File: src/rtl/gf180mcu_ocd_io_pkg.sv
// Shared definitions for the gf180mcu_ocd_io bidirectional pad bank controller.
//   - bit positions inside the per-pad config byte
//   - reset value of every config byte (pulled down, everything else off)
//   - commit sequencer states
//   - packed view of a config byte and the PU/PD conflict resolver
package gf180mcu_ocd_io_pkg;

  localparam int CFG_OE    = 0;
  localparam int CFG_IE    = 1;
  localparam int CFG_PU    = 2;
  localparam int CFG_PD    = 3;
  localparam int CFG_CS    = 4;
  localparam int CFG_SL    = 5;
  localparam int CFG_PDRV0 = 6;
  localparam int CFG_PDRV1 = 7;

  localparam logic [7:0] CFG_RST = 8'h08;

  typedef enum logic [2:0] {
    IDLE,
    QUIESCE,
    APPLY,
    ENABLE,
    DONE
  } bi_state_e;

  // Field order mirrors the byte layout: oe is bit 0, pdrv1 is bit 7.
  typedef struct packed {
    logic pdrv1;
    logic pdrv0;
    logic sl;
    logic cs;
    logic pd;
    logic pu;
    logic ie;
    logic oe;
  } pad_cfg_t;

  // Pull-up and pull-down together would fight in the pad; pull-up wins.
  function automatic logic [7:0] cfg_sanitize(input logic [7:0] w);
    logic [7:0] r;
    r = w;
    if (w[CFG_PU] && w[CFG_PD]) r[CFG_PD] = 1'b0;
    return r;
  endfunction

endpackage

File: src/rtl/gf180mcu_ocd_io__in_filt.sv
// Single-bit input conditioner: SYNC_STAGES-flop synchroniser followed by a
// persistence filter. q only follows the synchronised value once it has
// differed from q for FILT_LEN consecutive cycles; FILT_LEN=1 makes q a plain
// one-cycle-delayed copy of the synchroniser output.
// Ports:
//   clk, rst_n : bank clock, async active-low reset
//   d          : asynchronous input (already gated by IE)
//   q          : filtered, clock-domain-safe output
module gf180mcu_ocd_io__in_filt #(
  parameter int SYNC_STAGES = 2,
  parameter int FILT_LEN    = 4
) (
  input  logic clk,
  input  logic rst_n,
  input  logic d,
  output logic q
);

  localparam int CW = (FILT_LEN > 1) ? $clog2(FILT_LEN) : 1;

  logic [SYNC_STAGES-1:0] sync_pipe;
  logic [CW-1:0]          cnt;
  logic                   s;

  assign s = sync_pipe[SYNC_STAGES-1];

  always_ff @(posedge clk or negedge rst_n) begin
    if (!rst_n) sync_pipe <= '0;
    else        sync_pipe <= {sync_pipe[SYNC_STAGES-2:0], d};
  end

  // The counter tracks how long s has disagreed with q. The edge that would
  // take it to FILT_LEN flips q instead, and the count restarts.
  always_ff @(posedge clk or negedge rst_n) begin
    if (!rst_n) begin
      cnt <= '0;
      q   <= 1'b0;
    end else if (s == q) begin
      cnt <= '0;
    end else if (cnt == CW'(FILT_LEN - 1)) begin
      cnt <= '0;
      q   <= s;
    end else begin
      cnt <= cnt + 1'b1;
    end
  end

endmodule

File: src/rtl/gf180mcu_ocd_io__bi_ctrl.sv
// Core-side controller for a bank of NPADS bidirectional bi_t pad cells.
// Per-pad config is written into shadow registers and moved into the active
// registers by a commit sequence that keeps OE low on every pad being
// reconfigured until its pulls/drive/slew are already at their new values.
// Ports:
//   clk, rst_n          : bank clock, async active-low reset
//   cfg_we/addr/wdata   : shadow write port (ignored while busy or out of range)
//   cfg_rdata           : registered shadow readback at cfg_addr
//   commit, busy, done  : apply request, sequence active, completion pulse
//   core_a -> pad_a     : output data, combinational pass-through
//   pad_y -> core_y     : IE-gated, synchronised, filtered input data
//   pad_oe..pad_pdrv1   : per-pad config to the pad cells
module gf180mcu_ocd_io__bi_ctrl
  import gf180mcu_ocd_io_pkg::*;
#(
  parameter int NPADS       = 8,
  parameter int SYNC_STAGES = 2,
  parameter int FILT_LEN    = 4,
  parameter int QUIESCE_CYC = 2,
  parameter int AW          = (NPADS > 1) ? $clog2(NPADS) : 1
) (
  input  logic             clk,
  input  logic             rst_n,
  input  logic             cfg_we,
  input  logic [AW-1:0]    cfg_addr,
  input  logic [7:0]       cfg_wdata,
  output logic [7:0]       cfg_rdata,
  input  logic             commit,
  output logic             busy,
  output logic             done,
  input  logic [NPADS-1:0] core_a,
  output logic [NPADS-1:0] core_y,
  output logic [NPADS-1:0] pad_a,
  output logic [NPADS-1:0] pad_oe,
  output logic [NPADS-1:0] pad_ie,
  output logic [NPADS-1:0] pad_pu,
  output logic [NPADS-1:0] pad_pd,
  output logic [NPADS-1:0] pad_cs,
  output logic [NPADS-1:0] pad_sl,
  output logic [NPADS-1:0] pad_pdrv0,
  output logic [NPADS-1:0] pad_pdrv1,
  input  logic [NPADS-1:0] pad_y
);

  logic [NPADS-1:0][7:0] shadow;
  logic [NPADS-1:0][7:0] active;
  logic [NPADS-1:0]      chg;
  logic [3:0]            qcnt;
  bi_state_e             state, nstate;
  logic                  in_range, wr_en, force_oe, start;
  logic [7:0]            wbyte, rd_next;

  assign in_range = (32'(cfg_addr) < 32'(NPADS));
  assign busy     = (state != IDLE);
  assign done     = (state == DONE);
  assign wr_en    = cfg_we & ~busy & in_range;
  assign start    = (state == IDLE) & commit;
  assign wbyte    = cfg_sanitize(cfg_wdata);
  // OE stays forced until the edge that loads the new OE, so a pad never
  // drives while its other settings are still in flux.
  assign force_oe = (state == QUIESCE) | (state == APPLY) | (state == ENABLE);

  // ---------------- shadow registers + readback
  always_ff @(posedge clk or negedge rst_n) begin
    if (!rst_n)     shadow <= {NPADS{CFG_RST}};
    else if (wr_en) shadow[cfg_addr] <= wbyte;
  end

  // Bypass the write data so the new byte is visible right after the write edge.
  always_comb begin
    rd_next = '0;
    if (in_range) rd_next = wr_en ? wbyte : shadow[cfg_addr];
  end

  always_ff @(posedge clk or negedge rst_n) begin
    if (!rst_n) cfg_rdata <= '0;
    else        cfg_rdata <= rd_next;
  end

  // ---------------- commit sequencer
  always_ff @(posedge clk or negedge rst_n) begin
    if (!rst_n) state <= IDLE;
    else        state <= nstate;
  end

  always_comb begin
    nstate = state;
    case (state)
      IDLE:    if (commit) nstate = QUIESCE;
      QUIESCE: if (qcnt == 4'(QUIESCE_CYC - 1)) nstate = APPLY;
      APPLY:   nstate = ENABLE;
      ENABLE:  nstate = DONE;
      DONE:    nstate = IDLE;
      default: nstate = IDLE;
    endcase
  end

  // Changing-pad mask is frozen at commit; shadows cannot move while busy,
  // so it stays consistent with what APPLY/ENABLE will load.
  always_ff @(posedge clk or negedge rst_n) begin
    if (!rst_n) begin
      qcnt <= '0;
      chg  <= '0;
    end else if (start) begin
      qcnt <= '0;
      for (int i = 0; i < NPADS; i++) chg[i] <= (shadow[i] != active[i]);
    end else if (state == QUIESCE) begin
      qcnt <= qcnt + 4'd1;
    end
  end

  // Non-OE bits land one cycle ahead of OE.
  always_ff @(posedge clk or negedge rst_n) begin
    if (!rst_n) begin
      active <= {NPADS{CFG_RST}};
    end else begin
      for (int i = 0; i < NPADS; i++) begin
        if (chg[i] && state == APPLY)
          active[i][CFG_PDRV1:CFG_IE] <= shadow[i][CFG_PDRV1:CFG_IE];
        if (chg[i] && state == ENABLE)
          active[i][CFG_OE] <= shadow[i][CFG_OE];
      end
    end
  end

  // ---------------- per-pad fan-out and input conditioning
  assign pad_a = core_a;

  for (genvar i = 0; i < NPADS; i++) begin : g_pad
    pad_cfg_t ac;
    assign ac           = pad_cfg_t'(active[i]);
    assign pad_oe[i]    = ac.oe & ~(force_oe & chg[i]);
    assign pad_ie[i]    = ac.ie;
    assign pad_pu[i]    = ac.pu;
    assign pad_pd[i]    = ac.pd;
    assign pad_cs[i]    = ac.cs;
    assign pad_sl[i]    = ac.sl;
    assign pad_pdrv0[i] = ac.pdrv0;
    assign pad_pdrv1[i] = ac.pdrv1;

    gf180mcu_ocd_io__in_filt #(
      .SYNC_STAGES (SYNC_STAGES),
      .FILT_LEN    (FILT_LEN)
    ) u_filt (
      .clk   (clk),
      .rst_n (rst_n),
      .d     (pad_y[i] & ac.ie),
      .q     (core_y[i])
    );
  end

endmodule
File: config.mk
export PLATFORM = ihp-sg13g2
export DESIGN_NAME = gf180mcu_ocd_io__bi_ctrl
export DESIGN_NICKNAME = d
export VERILOG_FILES = /design/src/rtl/gf180mcu_ocd_io_pkg.sv /design/src/rtl/gf180mcu_ocd_io__in_filt.sv /design/src/rtl/gf180mcu_ocd_io__bi_ctrl.sv
export SDC_FILE = /design/constraint.sdc
export NUM_CORES = 1
export LEC_CHECK = 0
export BUFFER_PORTS_ARGS = -buffer_cell sg13g2_buf_4
export CAP_MARGIN = 10
export CORE_MARGIN = 20
export CORE_UTILIZATION = 45
export CTS_CLUSTER_DIAMETER = 200
export DETAILED_ROUTE_END_ITERATION = 8
export PLACE_DENSITY = 0.63
export SLEW_MARGIN = 20
export SYNTH_ARGS = -nofsm -noshare
export SYNTH_HDL_FRONTEND = slang
export SYNTH_SLANG_ARGS = --single-unit
export TNS_END_PERCENT = 1
File: constraint.sdc
create_clock -name clk -period 2.4 [get_ports clk]
set_input_delay 0.12 -clock clk [delete_from_list [all_inputs] [get_ports clk]]
set_output_delay 0.12 -clock clk [all_outputs]
set_load 0.01 [all_outputs]
==> tab_implementation.tex, run 1 <==
\begin{tabular}{lr}
\hline
Metric & Value \\
\hline
\multicolumn{2}{l}{\textbf{Run status}} \\
Result of the run & finished, violations left \\
Violations in the final reports & fanout limit \\
\multicolumn{2}{l}{\textbf{Layout}} \\
Antenna diode count & 0 \\
Core utilization of the finished layout & 0.543 \\
Top library cells by usage in the layout, fill and taps aside & sg13g2\_dfrbpq\_1 (191), sg13g2\_mux2\_1 (147), sg13g2\_buf\_4 (104), sg13g2\_xor2\_1 (64), sg13g2\_buf\_1 (59) \\
Layout overhead on the synthesized area & 17.2\% \\
Final Cell Area & 19100 sq um \\
Layout cell share with drive strength beyond 1 & 0.180 \\
Most common cell after layout, fill and taps aside & sg13g2\_dfrbpq\_1 \\
Number of nets in the finished design & 911 \\
\multicolumn{2}{l}{\textbf{Synth}} \\
Simple-gate portion of the synthesized area & 0.0687 \\
Syn\_nets & 792 \\
Share of the yosys chip area belonging to registers & 0.575 \\
Flops \& latches, synth & between 150 and 200 \\
Portion of netlist area occupied by mux cells & 0.171 \\
Avg Cell Area, Syn & 21.4 sq um \\
Post-synthesis share of cell area spent on xor and xnor gates & 0.0732 \\
Synthesized-area fraction occupied by ao, oa, aoi and oai cells & 0.0451 \\
Post-Synthesis Cells & around 760 \\
Mapped cell area & 16300 sq um \\
Post-synthesis cell type count & 29 \\
Dominant combinational cell family by area after synthesis & multiplexers \\
Warnings, synthesis & 1 \\
Primary FF master, synth & sg13g2\_dfrbpq\_1 \\
\multicolumn{2}{l}{\textbf{Run}} \\
Max-cap violations & 0 \\
\multicolumn{2}{l}{\textbf{STA}} \\
Hold Violations, Final & 0 \\
Unrepaired setup endpoints after global routing & no \\
Worst-Margin Slew & 0.565 ns \\
Tmin final & 1.82 ns \\
Max-fanout violation count & 1 \\
Clk\_skew & 0.00409 ns \\
Worst-case headroom to the max-slew limit & 0.775 \\
Peak Freq & approximately 550 MHz \\
Number of setup violations in the final report & 0 \\
Number of pins with negative max-slew slack in the final report & 0 \\
Worst Hold Slack & 0.0274 ns \\
Post-route setup TNS & 0 ns \\
Period Utilization, post-route & 0.759 \\
\multicolumn{2}{l}{\textbf{Route}} \\
Number of optimization iterations in the first detailed-route pass & 4 \\
DRC & 0 \\
Average wire length per cell after detail routing & 35.0 microns \\
Wl on Metal2 & 15800 microns \\
Post-DR vias/cell & 6.46 \\
Number of DRC markers after the initial detailed-route iteration & 222 \\
Top routing layer in use & Metal4 \\
Total wire length after detailed routing & between 30000 and 40000 microns \\
Routed vias & 5674 \\
Remaining antenna violation count after routing & 0 \\
Routed length on Metal4 & 912 microns \\
Total Metal3 wirelength after detailed routing & 14100 microns \\
\multicolumn{2}{l}{\textbf{Pwr}} \\
Static leakage & 1150 nW \\
Cell internal power dissipation & 8.94 mW \\
Power density over the cells & 601 nW/um\^{}2 \\
NetSw & 2.52 mW \\
Peak VDD IR & 9.13 mV \\
Part of the power in registers & 0.561 \\
Sw Ratio & 0.220 \\
Combinational fraction of design power & 0.184 \\
Clock Power Share & 0.255 \\
Total power draw & 11.5 mW \\
\multicolumn{2}{l}{\textbf{Clock network}} \\
Clock slew at reported path FFs & approximately 0.030 ns \\
H-tree levels & 5 \\
CTS tree & done \\
Number of buffers inserted during clock tree synthesis & 49 \\
Number of buffers inserted by post-CTS setup repair & 0 \\
CTS Sinks & 191 \\
Root cell of the clock tree & sg13g2\_buf\_8 \\
Source-to-sink clock delay at the later pin of the worst-skew pair & 0.37 ns \\
Max clock buf depth & 3 \\
\multicolumn{2}{l}{\textbf{Global route}} \\
Via count of the first global-routing pass & 6269 \\
Wire length of the first global-routing pass & 47100 microns \\
Initial antenna violation count & 0 \\
Remaining Overflow, GRT & 0 \\
Maximum number of pins on one net before global-route repair & 17 \\
Overall Global Routing Usage & 0.0791 \\
\multicolumn{2}{l}{\textbf{Die}} \\
Row count & 49 \\
Die Ht & 230 microns \\
Full die area & around 53000 sq um \\
Width of the die & approximately 230 microns \\
Tap cell instance count & 0 \\
Initial core utilization & 0.463 \\
Number of primary I/O pins & 121 \\
Core Footprint & 35100 sq um \\
\multicolumn{2}{l}{\textbf{Worst hold path}} \\
Hold/Removal Path Class & input port to flip-flop \\
\multicolumn{2}{l}{\textbf{Critical path}} \\
Worst Reg-to-Reg Cells & 5 \\
Arrival time at the worst endpoint & 1.70 ns \\
Critical-path maximum fanout & 8 \\
Class of the most critical setup path & flip-flop to primary output \\
Launching element type of the critical path & flip-flop \\
Worst setup startpoint & state[0] \\
Reg-to-reg startpoint & state[2] \\
Worst path required time & 2.28 ns \\
Capturing instance or port of the critical path & pad\_oe[3] \\
Internal reg-to-reg setup slack & between 0.7 and 0.8 ns \\
Worst setup EP type & primary output \\
Reg-to-reg endpoint & shadow[41] \\
\multicolumn{2}{l}{\textbf{Placed design}} \\
Placer congestion estimate & 0.579 \\
Sum of net half-perimeters after detailed placement & 24000 microns \\
Total of buffers placed on input and output ports & 104 \\
Placed Instance Area & 17300 sq um \\
\hline
\end{tabular}
[sequential cells by signal (all words and copies together) (netlist names)]
signal                  flops
state                       3
g_pad.u_filt.sync_pipe     16
g_pad.u_filt.cnt           16
shadow                     64
cfg_rdata                   8
chg                         8
qcnt                        4
g_pad.u_filt.q              8
g_pad.ac                   64
[final cells by class]
class	count	area (sq um)
inverter	32	174
clock buffer	49	1500
multi-input combinational	426	5820
timing repair buffer	180	2200
sequential	191	9360
clock inverter	1	5.44
fill	1822	16100
[worst max-delay path, cell delays in order (launching register included)]
cell	delay, ns
sg13g2_dfrbpq_1	0.20
sg13g2_buf_1	0.18
sg13g2_nor2_1	0.11
sg13g2_nor2_1	0.39
sg13g2_buf_2	0.24
sg13g2_a21oi_1	0.11
sg13g2_buf_4	0.10
[power groups by stage]
stage	clock, mW	sequential (mW)	combinational [mW]
floorplan	0	6.18	1.48
global placement	0	6.45	2.06
detailed placement	0	6.48	2.10
CTS	2.95	6.45	2.14
global route	3.09	6.55	2.32
finish	2.93	6.43	2.11
[synthesized netlist by cell type (9+ instances only)]
library cell	count	share of area
sg13g2_dfrbpq_1	191	0.58
sg13g2_mux2_1	147	0.16
sg13g2_buf_1	90	0.040
sg13g2_xor2_1	64	0.057
sg13g2_nand2_1	36	0.016
sg13g2_inv_1	32	0.011
sg13g2_a21oi_1	26	0.015
sg13g2_nor2_1	23	0.010
sg13g2_xnor2_1	18	0.016
sg13g2_and2_1	17	0.0095
sg13g2_nor4_1	16	0.011
sg13g2_a21o_1	13	0.010
sg13g2_buf_2	13	0.0073
sg13g2_a22oi_1	12	0.0080
sg13g2_a221oi_1	9	0.0080
sg13g2_nand3_1	9	0.0050
[timing repair]
action | 4_1_cts | 5_1_grt
hold buffers | 15 | 0
gates resized for setup | 0 | 0
endpoints found under the hold margin | 32 | 0
[metrics by stage]
stage | std cells | setup WS (ns)
floorplan | 761 | 1.31
global placement | 814 | 0.830
detailed placement | 814 | 0.738
CTS | 879 | 0.491
global route | 879 | 0.369
finish | 879 | 0.578
[routing by layer]
metal   vias to the layer above  global-route usage
Metal1                     2912                   -
Metal3                      114               0.131
Metal2                     2648               0.188
Metal5                        -                   0
Metal4                        0             0.00333
[worst min-delay path by stage]
stage	to	slack, ns	from	depth (start not counted)
6_report	cfg_rdata[1]	0.03	cfg_addr[0]	3
5_1_grt	shadow[35]	0.03	cfg_wdata[3]	3
4_1_cts	cfg_rdata[1]	0.01	cfg_addr[0]	3
3_5_place_dp	g_pad[0].u_filt.sync_pipe[1]	0.18	g_pad[0].u_filt.sync_pipe[0]	0
3_3_place_gp	g_pad[7].u_filt.sync_pipe[1]	0.18	g_pad[7].u_filt.sync_pipe[0]	0
2_1_floorplan	g_pad[0].u_filt.sync_pipe[1]	0.18	g_pad[0].u_filt.sync_pipe[0]	0
[cells by family (layout without fill, tap and decap cells)]
kind of cell    count (synthesis)  after routing
flops                         191            191
mux                           150            150
buf+inv                       144            262
simple gates                  126            126
xor+xnor                       82             82
compound gates                 68             68
Power figures use the tool's default switching activity.
==> inputs of run 2 (changes only) <==
- clock period: 2.4 -> 1.7 ns (I/O delays scaled with it)
==> run 2 against run 1 <==
The run still ends with fanout limit unresolved. Die area stayed put. Final cell count rose by 2.3%. Clock skew grew 0.0025 ns. Sequential cell count stayed put. Critical path type unchanged. Largest cell class unchanged.
==> tab_implementation.tex, run 2 (synthesis results as in run 1) <==
\begin{tabular}{lr}
\hline
Metric & Value \\
\hline
\multicolumn{2}{l}{\textbf{Critical path}} \\
Slowest stage cell on the critical path & sg13g2\_dfrbpq\_1 \\
Worst Reg-to-Reg Cells & 6 (+1) \\
Critical-path maximum fanout & 7 (-1) \\
Internal reg-to-reg setup slack & 0.28 ns (-0.46 ns) \\
Crit-path leading delay family & buffers and inverters \\
Combined buffer and inverter count along the critical path & 3 (unchanged) \\
Maximum single-stage delay on the critical path & 0.22 ns (-0.17 ns) \\
Arrival time at the worst endpoint & 1.44 ns (-0.26 ns) \\
Worst path required time & 1.62 ns (-0.66 ns) \\
Class of the most critical setup path & flip-flop to primary output \\
Cell-by-cell trace of the critical path & buf\_1, nor2\_1, nor2\_1, buf\_1, a21oi\_1, buf\_4 \\
Launching element type of the critical path & flip-flop \\
Levels on crit path & 6 (unchanged) \\
Worst setup EP type & primary output \\
\multicolumn{2}{l}{\textbf{Route}} \\
Wl on Metal2 & 15500 microns (-1.3\%) \\
Number of DRC markers after the initial detailed-route iteration & 252 (+14\%) \\
Total Metal3 wirelength after detailed routing & 14300 microns (+1.3\%) \\
Total wire length after detailed routing & 30700 microns (-0.13\%) \\
Average wire length per cell after detail routing & 34.2 microns (-2.4\%) \\
Number of optimization iterations in the first detailed-route pass & 4 (unchanged) \\
Remaining antenna violation count after routing & 0 (unchanged) \\
Routed length on Metal4 & 901 microns (-1.2\%) \\
Post-DR vias/cell & 6.41 (-0.69\%) \\
DRC & 0 (unchanged) \\
Routed vias & 5763 (+1.6\%) \\
\multicolumn{2}{l}{\textbf{Global route}} \\
Wire length of the first global-routing pass & 46400 microns (-1.5\%) \\
Via count of the first global-routing pass & 6157 (-1.8\%) \\
Initial antenna violation count & 0 (unchanged) \\
Maximum number of pins on one net before global-route repair & 17 (unchanged) \\
Remaining Overflow, GRT & 0 (unchanged) \\
Overall Global Routing Usage & 0.0784 (-0.000700) \\
\multicolumn{2}{l}{\textbf{STA}} \\
Number of pins with negative max-slew slack in the final report & 0 (unchanged) \\
Max-fanout violation count & 1 (unchanged) \\
Worst-case headroom to the max-slew limit & 0.870 (+0.0955) \\
Worst Hold Slack & 0.0179 ns (-0.00952 ns) \\
Hold Violations, Final & 0 (unchanged) \\
Tmin final & 1.53 ns \\
Clk\_skew & 0.00659 ns (+0.00250 ns) \\
Number of setup violations in the final report & 0 (unchanged) \\
Worst-Margin Slew & 0.326 ns (-0.240 ns) \\
Period Utilization, post-route & 0.899 \\
Post-route setup TNS & 0 ns (unchanged) \\
Peak Freq & around 650 MHz \\
Unrepaired setup endpoints after global routing & no \\
Smallest setup slack after layout & 0.171 ns (-0.407 ns) \\
\multicolumn{2}{l}{\textbf{Die}} \\
Width of the die & 230 microns (unchanged) \\
Row count & 49 (unchanged) \\
Tap cell instance count & 0 (unchanged) \\
Full die area & 53000 sq um (unchanged) \\
Initial core utilization & 0.463 (unchanged) \\
Number of primary I/O pins & 121 (unchanged) \\
Die Ht & 230 microns (unchanged) \\
Core Footprint & 35100 sq um (unchanged) \\
\multicolumn{2}{l}{\textbf{Worst hold path}} \\
Worst hold stages & 3 (unchanged) \\
Hold/Removal Path Class & input port to flip-flop \\
\multicolumn{2}{l}{\textbf{Clock network}} \\
H-tree levels & 5 (unchanged) \\
Number of buffers inserted during clock tree synthesis & 49 (unchanged) \\
Number of buffers added to fix hold violations after cts & 17 (+2) \\
Clock slew at reported path FFs & 0.03 ns (about the same) \\
Root cell of the clock tree & sg13g2\_buf\_8 \\
CTS Sinks & 191 (unchanged) \\
Number of buffers inserted by post-CTS setup repair & 0 (unchanged) \\
Max clock buf depth & 3 (unchanged) \\
Source-to-sink clock delay at the later pin of the worst-skew pair & 0.38 ns (about the same) \\
Number of resized instances in the post-cts repair step & 0 (unchanged) \\
CTS tree & done \\
\multicolumn{2}{l}{\textbf{Layout}} \\
Top library cells by usage in the layout, fill and taps aside & sg13g2\_dfrbpq\_1 (191), sg13g2\_mux2\_1 (147), sg13g2\_buf\_4 (104), sg13g2\_buf\_1 (77), sg13g2\_xor2\_1 (64) \\
Layout cell share with drive strength beyond 1 & 0.176 (-0.00400) \\
Layout overhead on the synthesized area & 18.2\% \\
Most common cell after layout, fill and taps aside & sg13g2\_dfrbpq\_1 \\
Number of nets in the finished design & 931 (+2.2\%) \\
Antenna diode count & 0 (unchanged) \\
\multicolumn{2}{l}{\textbf{Pwr}} \\
Combinational fraction of design power & 0.184 (about the same) \\
Part of the power in registers & 0.560 (about the same) \\
Static leakage & 1150 nW (-0.28\%) \\
NetSw & 3.57 mW (+41\%) \\
Clock Power Share & 0.256 (about the same) \\
Cell internal power dissipation & 12.6 mW (+41\%) \\
Sw Ratio & 0.220 (about the same) \\
Power density over the cells & 843 nW/um\^{}2 (+40\%) \\
Peak VDD IR & 17.6 mV (+93\%) \\
\multicolumn{2}{l}{\textbf{Run}} \\
Max-cap violations & 0 (unchanged) \\
\multicolumn{2}{l}{\textbf{Run status}} \\
Result of the run & finished, violations left \\
Violations in the final reports & fanout limit \\
\multicolumn{2}{l}{\textbf{Placed design}} \\
Placer congestion estimate & 0.581 (+0.36\%) \\
Worst setup slack after placement & 0.315 ns (-0.423 ns) \\
Sum of net half-perimeters after detailed placement & 24100 microns (+0.54\%) \\
Total of buffers placed on input and output ports & 104 (unchanged) \\
\hline
\end{tabular}
run 2: cell types whose count changed in the layout (fill, tap and decap cells not counted), sizes merged:
cell,change
buf,+18
dlygate4sd3,+2
run 2: layer usage:
metal / GRT usage / part of all wire / up-vias
Metal1: - / - / 2963
Metal2: 0.187 / 0.51 / 2684
Metal3: 0.131 / 0.46 / 116
Metal4: 0.00142 / 0.029 / 0
Metal5: 0 / 0 / -
run 2: path summary, 6_finish.rpt:
| check | from | end |
|---|---|---|
| min in group asynchronous | rst_n | cfg_rdata[5] |
| max in group asynchronous | rst_n | g_pad[1].ac[3] |
| worst min register to register | g_pad[0].u_filt.sync_pipe[0] | g_pad[0].u_filt.sync_pipe[1] |
| worst max register to register | state[2] | shadow[25] |
| worst max-delay path | state[0] | pad_oe[4] |
| worst min-delay path | cfg_we | cfg_rdata[3] |
run 2: power by group through the flow:
stage | combinational, mW | sequential [mW] | clock (mW)
floorplan | 2.09 | 8.72 | 0
global placement | 2.92 | 9.10 | 0
detailed placement | 2.97 | 9.16 | 0
CTS | 3.02 | 9.11 | 4.19
global route | 3.29 | 9.24 | 4.38
finish | 2.98 | 9.08 | 4.14
run 2: metrics by stage:
step / power (mW) / cells / utilization / cell area, sq um
after floorplan: 10.8 / 761 / - / 16300
after global placement: 12.0 / 832 / 0.497 / 17400
after detailed placement: 12.1 / 832 / 0.497 / 17400
after CTS: 16.3 / 899 / 0.548 / 19200
after global routing: 16.9 / 899 / 0.548 / 19200
final: 16.2 / 899 / 0.548 / 19200
run 2: worst reg2reg max path: cells and delay by family, from the launching register on:
family,cells,stage delay [ns]
flops,1,0.24
mux,1,0.17
buf+inv,2,0.35
simple gates,3,0.52
run 2: layout make-up:
cell class,count,area (sq um)
clock buffer,49,1500
clock inverter,1,5.44
multi-input combinational,426,5820
inverter,32,174
timing repair buffer,200,2360
sequential,191,9360
fill,1793,15900
==> inputs of run 3 (changes only) <==
- CORE_MARGIN: 20 -> default
==> run 3 against run 2 <==
Sequential power about the same. Fmax is 1.6% higher. Sequential cell count did not move. Die area is 4.3% lower. Clock power about the same. Global-route usage rose by 0.31 points. First-iteration DRC count up 21%. Core utilization increased by 0.098 points. Routed wire length is 0.56% lower. Register-to-register slack better by 0.04 ns. The run still ends with fanout limit unresolved.
==> tab_implementation.tex, run 3 (synthesis results as in run 1) <==
\begin{tabular}{lr}
\hline
Metric & Value \\
\hline
\multicolumn{2}{l}{\textbf{Route}} \\
Post-DR vias/cell & 6.38 (-0.51\%) \\
Average wire length per cell after detail routing & 33.8 microns (-1.0\%) \\
Number of optimization iterations in the first detailed-route pass & 6 (+2) \\
Total wire length after detailed routing & 30600 microns (-0.56\%) \\
Remaining antenna violation count after routing & 0 (unchanged) \\
Routed vias & 5759 (-0.069\%) \\
Number of DRC markers after the initial detailed-route iteration & 306 (+21\%) \\
DRC & 0 (unchanged) \\
\multicolumn{2}{l}{\textbf{STA}} \\
Clk\_skew & 0.00296 ns (-0.00363 ns) \\
Max-fanout violation count & 1 (unchanged) \\
Tmin final & 1.51 ns (-0.0235 ns) \\
Unrepaired setup endpoints after global routing & no \\
Peak Freq & 664 MHz (+1.6\%) \\
Worst-Margin Slew & 0.339 ns (+0.0132 ns) \\
Hold Violations, Final & 0 (unchanged) \\
Period Utilization, post-route & 0.886 (-0.0138) \\
Post-route setup TNS & 0 ns (unchanged) \\
Number of setup violations in the final report & 0 (unchanged) \\
Worst-case headroom to the max-slew limit & 0.865 (-0.00528) \\
Number of pins with negative max-slew slack in the final report & 0 (unchanged) \\
\multicolumn{2}{l}{\textbf{Critical path}} \\
Worst path required time & 1.62 ns (about the same) \\
Reg-to-reg endpoint & shadow[24] \\
Launching element type of the critical path & flip-flop \\
Worst setup EP type & primary output \\
Arrival time at the worst endpoint & 1.42 ns (-0.02 ns) \\
Internal reg-to-reg setup slack & 0.32 ns (+0.04 ns) \\
Reg-to-reg startpoint & state[2] \\
Critical-path maximum fanout & 8 (+1) \\
Worst Reg-to-Reg Cells & 6 (unchanged) \\
Class of the most critical setup path & flip-flop to primary output \\
\multicolumn{2}{l}{\textbf{Global route}} \\
Via count of the first global-routing pass & 6286 (+2.1\%) \\
Wire length of the first global-routing pass & 47100 microns (+1.6\%) \\
Overall Global Routing Usage & 0.0815 (+0.00307) \\
Initial antenna violation count & 0 (unchanged) \\
Remaining Overflow, GRT & 0 (unchanged) \\
Layer with the highest usage & Metal2 \\
Metal3 demand-to-capacity share in global routing & 0.133 (+0.00274) \\
Routing usage on Metal4 & 0.00164 (+0.000224) \\
Maximum number of pins on one net before global-route repair & 17 (unchanged) \\
Metal2 routing resource usage after global routing & 0.197 (+0.0102) \\
\multicolumn{2}{l}{\textbf{Run status}} \\
Violations in the final reports & fanout limit \\
Result of the run & finished, violations left \\
\multicolumn{2}{l}{\textbf{Die}} \\
Tap cell instance count & 0 (unchanged) \\
Core Footprint & 35100 sq um (unchanged) \\
Width of the die & 225 microns (-2.2\%) \\
Full die area & 50700 sq um (-4.3\%) \\
Row count & 49 (unchanged) \\
Number of primary I/O pins & 121 (unchanged) \\
Initial core utilization & 0.463 (unchanged) \\
Die Ht & 225 microns (-2.2\%) \\
\multicolumn{2}{l}{\textbf{Pwr}} \\
Static leakage & 1140 nW (-0.98\%) \\
Peak VDD IR & 8.43 mV (-52\%) \\
Power density over the cells & 841 nW/um\^{}2 (-0.22\%) \\
\multicolumn{2}{l}{\textbf{Layout}} \\
Layout cell share with drive strength beyond 1 & 0.178 (+0.00254) \\
Top library cells by usage in the layout, fill and taps aside & sg13g2\_dfrbpq\_1 (191), sg13g2\_mux2\_1 (147), sg13g2\_buf\_4 (104), sg13g2\_buf\_1 (78), sg13g2\_xor2\_1 (64) \\
Number of nets in the finished design & 935 (+0.43\%) \\
Antenna diode count & 0 (unchanged) \\
Layout overhead on the synthesized area & 18.4\% \\
Most common cell after layout, fill and taps aside & sg13g2\_dfrbpq\_1 \\
Final Cell Area & 19300 sq um (+0.18\%) \\
\multicolumn{2}{l}{\textbf{Clock network}} \\
Source-to-sink clock delay at the later pin of the worst-skew pair & 0.37 ns (about the same) \\
Number of buffers inserted during clock tree synthesis & 49 (unchanged) \\
Max clock buf depth & 3 (unchanged) \\
Clock slew at reported path FFs & 0.03 ns (about the same) \\
CTS Sinks & 191 (unchanged) \\
Root cell of the clock tree & sg13g2\_buf\_8 \\
H-tree levels & 5 (unchanged) \\
Number of buffers inserted by post-CTS setup repair & 0 (unchanged) \\
CTS tree & done \\
\multicolumn{2}{l}{\textbf{Run}} \\
Max-cap violations & 0 (unchanged) \\
\multicolumn{2}{l}{\textbf{Placed design}} \\
Placer congestion estimate & 0.506 (-13\%) \\
Placed Instance Area & 17500 sq um (+0.20\%) \\
Total of buffers placed on input and output ports & 104 (unchanged) \\
Sum of net half-perimeters after detailed placement & 23900 microns (-0.92\%) \\
\multicolumn{2}{l}{\textbf{Worst hold path}} \\
Hold/Removal Path Class & input port to asynchronous set/reset pin \\
\hline
\end{tabular}
[run 3: area by class of cell]
class | instances | area [sq um]
Clock buffer | 49 | 1500
Clock inverter | 1 | 5.44
Timing Repair Buffer | 204 | 2400
Multi-Input combinational cell | 426 | 5820
Sequential cell | 191 | 9360
Fill cell | 1834 | 15900
Inverter | 32 | 174
[run 3: through the flow]
| stage | total power, mW | setup slack (ns) | cells | hold WS (ns) | utilization |
|---|---|---|---|---|---|
| 6_report | 16.2 | 0.195 | 903 | 0.0286 | 0.549 |
| 3_3_place_gp | 12.0 | 0.411 | 835 | 0.170 | 0.497 |
| 2_1_floorplan | 10.8 | 0.608 | 761 | 0.172 | - |
| 4_1_cts | 16.3 | 0.163 | 903 | 0.00458 | 0.549 |
| 5_1_grt | 16.9 | 0.0661 | 903 | 0.0207 | 0.549 |
| 3_5_place_dp | 12.1 | 0.352 | 836 | 0.170 | 0.498 |
[run 3: critical path, cell delays in order (launching register included)]
cell and delay, ns:
sg13g2_dfrbpq_1 0.21, sg13g2_buf_1 0.18, sg13g2_nor2_1 0.10, sg13g2_nor2_1 0.08
sg13g2_buf_2 0.22, sg13g2_a21oi_1 0.14, sg13g2_buf_4 0.11
[run 3: where the power goes]
part,internal [mW],switching (mW)
Clock,2.79,1.33
Combinational,1.78,1.22
Sequential,8.06,1.02
[run 3: repair_timing]
action | 4_1_cts | 5_1_grt
hold buffers | 17 | 0
resized for setup | 0 | 0
endpoints found under the hold margin | 34 | 0
[run 3: how the worst max path moves through the flow]
| stage | startpoint | cells after the start | to | slack, ns |
|---|---|---|---|---|
| 3_5_place_dp | state[2] | 6 | shadow[24] | 0.35 |
| 4_1_cts | state[0] | 6 | pad_oe[3] | 0.16 |
| 3_3_place_gp | state[2] | 6 | shadow[29] | 0.41 |
| 5_1_grt | state[0] | 6 | pad_oe[4] | 0.07 |
| 6_report | state[0] | 6 | pad_oe[7] | 0.19 |
| 2_1_floorplan | state[0] | 7 | shadow[57] | 0.61 |
[run 3: metal layers]
layer	vias up	part of all wire	wire length [microns]
Metal1	2967	-	-
Metal2	2660	0.50	15400
Metal3	130	0.46	13900
Metal4	2	0.039	1200
Metal5	-	0.00069	21
